[src/rtl/execute_writeback.sv]
// execute_writeback: execute/writeback stage of the two-stage RV32I core.
// Resolves ALU, branch and jump results and sequences loads/stores over a req/ready port.
module execute_writeback #(
  parameter int ADDR_WIDTH = 32
) (
  input  logic                  clk,
  input  logic                  rst,
  input  logic [31:0]           instruction,
  input  logic [31:0]           instruction_address,
  input  logic [31:0]           immediate,
  input  logic                  aluop1_source,
  input  logic                  aluop2_source,
  input  logic                  memory_read_enable,
  input  logic                  memory_write_enable,
  input  logic [1:0]            wb_reg_write_source,
  input  logic [31:0]           read_data1,
  input  logic [31:0]           read_data2,
  output logic [31:0]           write_data,
  output logic                  reg_write_valid,
  output logic                  jump_flag,
  output logic [31:0]           jump_address,
  output logic                  stall,
  output logic                  misaligned,
  output logic                  mem_req,
  output logic                  mem_we,
  output logic [ADDR_WIDTH-1:0] mem_addr,
  output logic [31:0]           mem_wdata,
  output logic [3:0]            mem_wstrb,
  input  logic                  mem_ready,
  input  logic [31:0]           mem_rdata
);
  localparam logic [6:0] OP_LUI    = 7'h37;
  localparam logic [6:0] OP_JAL    = 7'h6F;
  localparam logic [6:0] OP_JALR   = 7'h67;
  localparam logic [6:0] OP_BRANCH = 7'h63;
  localparam logic [6:0] OP_IMM    = 7'h13;
  localparam logic [6:0] OP_REG    = 7'h33;

  typedef enum logic [1:0] {IDLE, REQ, DONE} state_t;
  state_t state, next_state;

  logic [6:0]  opcode;
  logic [2:0]  funct3;
  logic        funct7_5;
  logic [4:0]  shamt;
  logic [31:0] op1, op2, alu_result, ea, target;
  logic [31:0] load_data, load_shifted, load_value, store_wdata;
  logic [3:0]  store_wstrb;
  logic        branch_taken, is_jal, is_jalr, is_mem, mem_go;
  logic        unused_ok;

  assign opcode   = instruction[6:0];
  assign funct3   = instruction[14:12];
  assign funct7_5 = instruction[30];
  assign op1      = aluop1_source ? instruction_address : read_data1;
  assign op2      = aluop2_source ? immediate : read_data2;
  assign shamt    = op2[4:0];
  assign ea       = read_data1 + immediate;
  assign is_jal   = opcode == OP_JAL;
  assign is_jalr  = opcode == OP_JALR;
  assign is_mem   = memory_read_enable | memory_write_enable;
  assign unused_ok = ^{instruction[31], instruction[29:15], instruction[11:7]};

  // Subtract is only meaningful for register ops; I-type bit 30 only selects srai.
  always_comb begin
    alu_result = op1 + op2;
    if (opcode == OP_LUI) begin
      alu_result = immediate;
    end else if (opcode == OP_REG || opcode == OP_IMM) begin
      case (funct3)
        3'd0: if (opcode == OP_REG && funct7_5) alu_result = op1 - op2;
        3'd1: alu_result = op1 << shamt;
        3'd2: alu_result = {31'd0, $signed(op1) < $signed(op2)};
        3'd3: alu_result = {31'd0, op1 < op2};
        3'd4: alu_result = op1 ^ op2;
        3'd5: begin
          if (funct7_5) alu_result = $signed(op1) >>> shamt;
          else          alu_result = op1 >> shamt;
        end
        3'd6: alu_result = op1 | op2;
        3'd7: alu_result = op1 & op2;
      endcase
    end
  end

  always_comb begin
    branch_taken = 1'b0;
    if (opcode == OP_BRANCH) begin
      case (funct3)
        3'd0:    branch_taken = read_data1 == read_data2;
        3'd1:    branch_taken = read_data1 != read_data2;
        3'd4:    branch_taken = $signed(read_data1) < $signed(read_data2);
        3'd5:    branch_taken = $signed(read_data1) >= $signed(read_data2);
        3'd6:    branch_taken = read_data1 < read_data2;
        3'd7:    branch_taken = read_data1 >= read_data2;
        default: branch_taken = 1'b0;
      endcase
    end
  end

  assign target       = is_jalr ? ((read_data1 + immediate) & ~32'd1) : (instruction_address + immediate);
  assign jump_flag    = (branch_taken | is_jal | is_jalr) & ~stall;
  assign jump_address = jump_flag ? target : 32'd0;

  assign misaligned = is_mem && ((funct3[1:0] == 2'b01 && ea[0]) || (funct3[1] && ea[1:0] != 2'b00));
  assign mem_go     = is_mem && !misaligned;

  always_comb begin
    store_wstrb = 4'b1111;
    store_wdata = read_data2;
    case (funct3[1:0])
      2'b00: begin
        store_wstrb = 4'b0001 << ea[1:0];
        store_wdata = {4{read_data2[7:0]}};
      end
      2'b01: begin
        store_wstrb = 4'b0011 << {ea[1], 1'b0};
        store_wdata = {2{read_data2[15:0]}};
      end
      default: ;
    endcase
  end

  // Aligned halves always start on an even lane, so one byte-granular shift serves both sizes.
  always_comb begin
    load_shifted = load_data >> {ea[1:0], 3'b000};
    case (funct3[1:0])
      2'b00:   load_value = funct3[2] ? {24'd0, load_shifted[7:0]}
                                      : {{24{load_shifted[7]}}, load_shifted[7:0]};
      2'b01:   load_value = funct3[2] ? {16'd0, load_shifted[15:0]}
                                      : {{16{load_shifted[15]}}, load_shifted[15:0]};
      default: load_value = load_data;
    endcase
  end

  always_comb begin
    write_data = alu_result;
    if (misaligned)                        write_data = 32'd0;
    else if (wb_reg_write_source == 2'd1) write_data = (state == DONE) ? load_value : 32'd0;
    else if (wb_reg_write_source == 2'd3) write_data = instruction_address + 32'd4;
  end

  always_ff @(posedge clk or posedge rst) begin
    if (rst) state <= IDLE;
    else     state <= next_state;
  end

  always_comb begin
    next_state = state;
    case (state)
      IDLE:    if (mem_go) next_state = REQ;
      REQ:     if (mem_ready) next_state = DONE;
      DONE:    next_state = IDLE;
      default: next_state = IDLE;
    endcase
  end

  // Reset squashes the stall at once so an abandoned request never blocks the front end.
  always_comb begin
    stall = 1'b0;
    case (state)
      IDLE:    stall = mem_go;
      REQ:     stall = 1'b1;
      default: stall = 1'b0;
    endcase
    if (rst) stall = 1'b0;
  end

  assign reg_write_valid = ~stall & ~rst;

  always_ff @(posedge clk or posedge rst) begin
    if (rst) begin
      mem_req   <= 1'b0;
      mem_we    <= 1'b0;
      mem_addr  <= '0;
      mem_wdata <= 32'd0;
      mem_wstrb <= 4'd0;
      load_data <= 32'd0;
    end else if (state == IDLE && mem_go) begin
      mem_req   <= 1'b1;
      mem_we    <= memory_write_enable;
      mem_addr  <= {ea[ADDR_WIDTH-1:2], 2'b00};
      mem_wdata <= memory_write_enable ? store_wdata : 32'd0;
      mem_wstrb <= memory_write_enable ? store_wstrb : 4'd0;
    end else if (state == REQ && mem_ready) begin
      mem_req   <= 1'b0;
      load_data <= mem_rdata;
    end
  end
endmodule

[config.mk]
export PLATFORM = asap7
export DESIGN_NAME = execute_writeback
export DESIGN_NICKNAME = d
export VERILOG_FILES = /design/src/rtl/execute_writeback.sv
export SDC_FILE = /design/constraint.sdc
export NUM_CORES = 1
export LEC_CHECK = 0
export BUFFER_PORTS_ARGS = -buffer_cell BUFx2_ASAP7_75t_R
export CORE_MARGIN = 1
export CORE_UTILIZATION = 55
export CORNER = WC
export DETAILED_ROUTE_END_ITERATION = 12
export PLACE_DENSITY = 0.89
export SYNTH_ARGS = -nofsm -noshare
export SYNTH_HDL_FRONTEND = slang
export SYNTH_SLANG_ARGS = --single-unit
export TNS_END_PERCENT = 30
[constraint.sdc]
# times in ps, capacitances in fF
create_clock -name clk -period 1550 [get_ports clk]
set_input_delay 310 -clock clk [delete_from_list [all_inputs] [get_ports clk]]
set_output_delay 310 -clock clk [all_outputs]
set_load 0.5 [all_outputs]
==> results.md <==
* Final Cycle Share at 98.2%
* Synthesized flop and latch total at 102
* CP Cell Sequence: BUFx2, INVx2, BUFx3, AOI21x1, INVx2, FAx1, INVx1, MAJx2, MAJx2, AND3x1, OA211x2, AO21x1, AO21x1, AO21x2, XNOR2x2, AO221x1, OA211x2, OA211x2, BUFx2
* CTS Buffer Depth at 2
* Asr flop ratio synth at 100%
* Static leakage at between 3 and 4 uW
* Core box area at 624 um^2
* Netlist cell types at 50
* Die Wd at approximately 27 um
* Switch Pwr at 225 uW
* IO Port Bufs at 315
* Unrepaired setup endpoints after global routing: no
* M2 Wirelength at 2.91 mm
* GRT overflow at 0
* PwrDens at 1490 nW/um^2
* Total power draw at around 550 uW
* Reg clk slew, reported paths at 33 ps
* Synth Instances at 3238
* Total die area at 739 um^2
* CP max stage cell: BUFx3
* Tot GR Track Use at 17.4%
* IO Pins at 339
* DP Area at between 300 and 400 um^2
* Int Pwr at 318 uW
* Share of cells above drive strength 1 at 47.7%
* Combinational power share at 70.7%
* Critical path type: input port to output port
* Maximum clock frequency at 0.657 GHz
* Cells after DPL at 3622
* Die H at 27.2 um
* Multi-input gate area at 275 um^2
* 1st-iter DRT viols at 1193
* Final Skew at roughly 4.5 ps
* Clock sinks at 102
* Post-CTS setup buffers at 0
* Initial core utilization at roughly 56%
* Vias in the first global route at around 28k
* CTS tree: built
* Filler Cell Count at 3074
* # rows at 92
* Max_slew headroom at approximately 8.2%
* Hold crit path type: flop to flop
* Register area at 38.7 um^2
* Worst-Skew Late Latency at 86 ps
* H-tree depth at 3
* Commonest non-fill, non-tap cell in the layout: AO21x1
* Detail Route M3 WL at 5.10 mm
* Finished Layout Cells at around 3.6k
* Routed Antenna Nets at 0
* Min Tclk post-route at 1522 ps
* GP Congestion at 0.715
* Final Cell Area at 367 um^2
* Crit path launch type: input port
* Setup-failing EPs final at 0
* Switching Fraction at approximately two fifths
* CTS Root Cell: BUFx8
* Vias post-DR at between 30k and 40k
* Most used flip-flop cell after synthesis: DFFASRHQNx1
* Arr. time, crit path at 1212 ps
* Hpwl dp at 9.12 mm
* Routed len/inst at 3.10 um
* CTS Buf Count at 9
* Worst-Margin Slew at 294 ps
* Sequential share of power at 21.1%
* Final #Nets at 3608
* Largest net degree at the start of global routing at 79
* Most frequent CP cell: OA211x2
* Max-cap viol count at 0
* Pre-antenna DRT Iters at 6
* Worst reg-to-reg setup slack at 937 ps
* Synth-to-layout area growth at 5.19%
* Critical path endpoint category: output port
* Most frequent cells in the layout: AO21x1, AND2x2, BUFx2, INVx1, OA21x2
* Fin. max-slew vios at 0
* Setup TNS at 0 ps
* Highest Signal Layer: M7
* Yosys warnings at 1
* CP max FO at 35
* Crit path required time at ~1200 ps
* Mean Syn Cell Area at 0.108 um^2
* Vias/cell at ~9.1
* Max incr delay on CP at 82 ps
* Outcome: completed
* Peak supply drop at ~0.00069 V
* Post-Syn Area at 349 um^2
* Final-report hold violation count at 0
* Finished Core Util at 58.8%
* Register area share after synthesis at 11.1%
* Antenna cell count at 0
* M4 wire len at 2.29 mm
* Clock share of power at 8.2%
* First-pass GRT wire length at 16.0 mm
* Routed Wire Length at 11.3 mm
* Drc violations at 0
sequential cells by signal, indices dropped and copies added, names as in the netlist:
register / cells
mem_wdata: 32
mem_req: 1
state: 2
mem_wstrb: 4
mem_addr: 30
load_data: 32
mem_we: 1
layout make-up:
class                      instances  area share (%)
multi-input combinational       2578            75.0
sequential                       102            10.5
timing repair buffer             382            7.82
inverter                         225            2.72
tap                              231            1.84
tie                              104            1.24
clock buffer                      10           0.485
clock inverter                     6           0.334
routing by layer:
metal / global-route usage (%) / vias to the layer above
M7: 0.697 / -
M6: 0.0168 / 10
M5: 8.21 / 39
M4: 6.12 / 593
M3: 34.0 / 4003
M2: 36.8 / 16900
M1: - / 11500
logic make-up after synthesis:
family	count (synthesis)	share of synthesized area, %
other	2	0.0251
and+or+nand+nor	986	25.1
DFF	102	11.1
AOI/OAI and AO/OA	1185	36.2
buffers and inverters	556	9.99
xor gates and xnor gates	267	12.3
adders and majority gates	140	5.37
repair_timing:
| item | 4_1_cts | 5_1_grt |
|---|---|---|
| setup endpoints to repair | 0 | 1 |
| resized for setup | 0 | 1 |
| hold buffers | 0 | 0 |
synthesized netlist by cell type, types with 4 or more instances:
library cell | n | area, um^2
INVx1 | 221 | 9.67
AND5x1 | 7 | 0.816
OA211x2 | 146 | 17.0
AO22x1 | 20 | 2.62
NAND2x1 | 178 | 15.6
OAI22x1 | 12 | 1.75
AOI211x1 | 7 | 1.22
NOR2x1 | 91 | 7.96
AND3x1 | 146 | 12.8
OA22x2 | 4 | 0.583
MAJx2 | 135 | 17.7
DFFASRHQNx1 | 102 | 38.7
OR2x2 | 61 | 5.34
OAI21x1 | 45 | 5.25
FAx1 | 5 | 1.02
OR3x1 | 75 | 6.56
BUFx6f | 4 | 0.583
OR4x1 | 13 | 1.33
AOI22x1 | 11 | 1.60
AO222x2 | 13 | 2.27
XOR2x2 | 113 | 18.1
AO21x1 | 519 | 45.4
BUFx3 | 26 | 2.27
AO31x2 | 4 | 0.933
AND2x2 | 380 | 33.2
XNOR2x2 | 153 | 24.5
AO32x1 | 49 | 5.72
AOI21x1 | 81 | 9.45
OA21x2 | 192 | 19.6
AND4x1 | 25 | 2.55
AO221x1 | 67 | 9.77
BUFx2 | 298 | 21.7
NAND3x1 | 4 | 0.642
power by group through the flow:
stage / clock [uW] / sequential [uW] / combinational [uW]
2_1_floorplan: 0 / 115 / 311
3_3_place_gp: 0 / 116 / 374
3_5_place_dp: 0 / 117 / 378
4_1_cts: 44.5 / 115 / 379
5_1_grt: 46.5 / 117 / 397
6_report: 44.8 / 115 / 386
stage by stage:
stage	hold WS, ps	worst slack, ps
after floorplan	99.2	0.0648
after global placement	102	33.8
after detailed placement	102	31.4
after CTS	103	30.0
after global routing	105	12.2
final	101	28.2
worst max-delay path, delay by kind of cell:
| kind | cells | cell delay, ps |
|---|---|---|
| AO/OA/AOI/OAI | 8 | 405 |
| XOR/XNOR | 1 | 58 |
| adder cells (fa/ha/maj) | 3 | 129 |
| buffers and inverters | 6 | 248 |
| AND/OR/NAND/NOR | 1 | 50 |
final timing paths:
check / from / to / cells after the start
setup / recovery: aluop1_source / write_data[26] / 19
hold / removal: mem_addr[5]$_DFFE_PP0P_ / mem_addr[5]$_DFFE_PP0P_ / 2
setup reg to reg: state[0]$_DFFE_PP0P_ / load_data[2]$_DFFE_PP0P_ / 8
hold reg to reg: mem_addr[5]$_DFFE_PP0P_ / mem_addr[5]$_DFFE_PP0P_ / 2
max in group asynchronous: rst / load_data[31]$_DFFE_PP0P_ / 4
min in group asynchronous: rst / mem_wdata[20]$_DFFE_PP0P_ / 2
(Power assumes the default switching activity.)
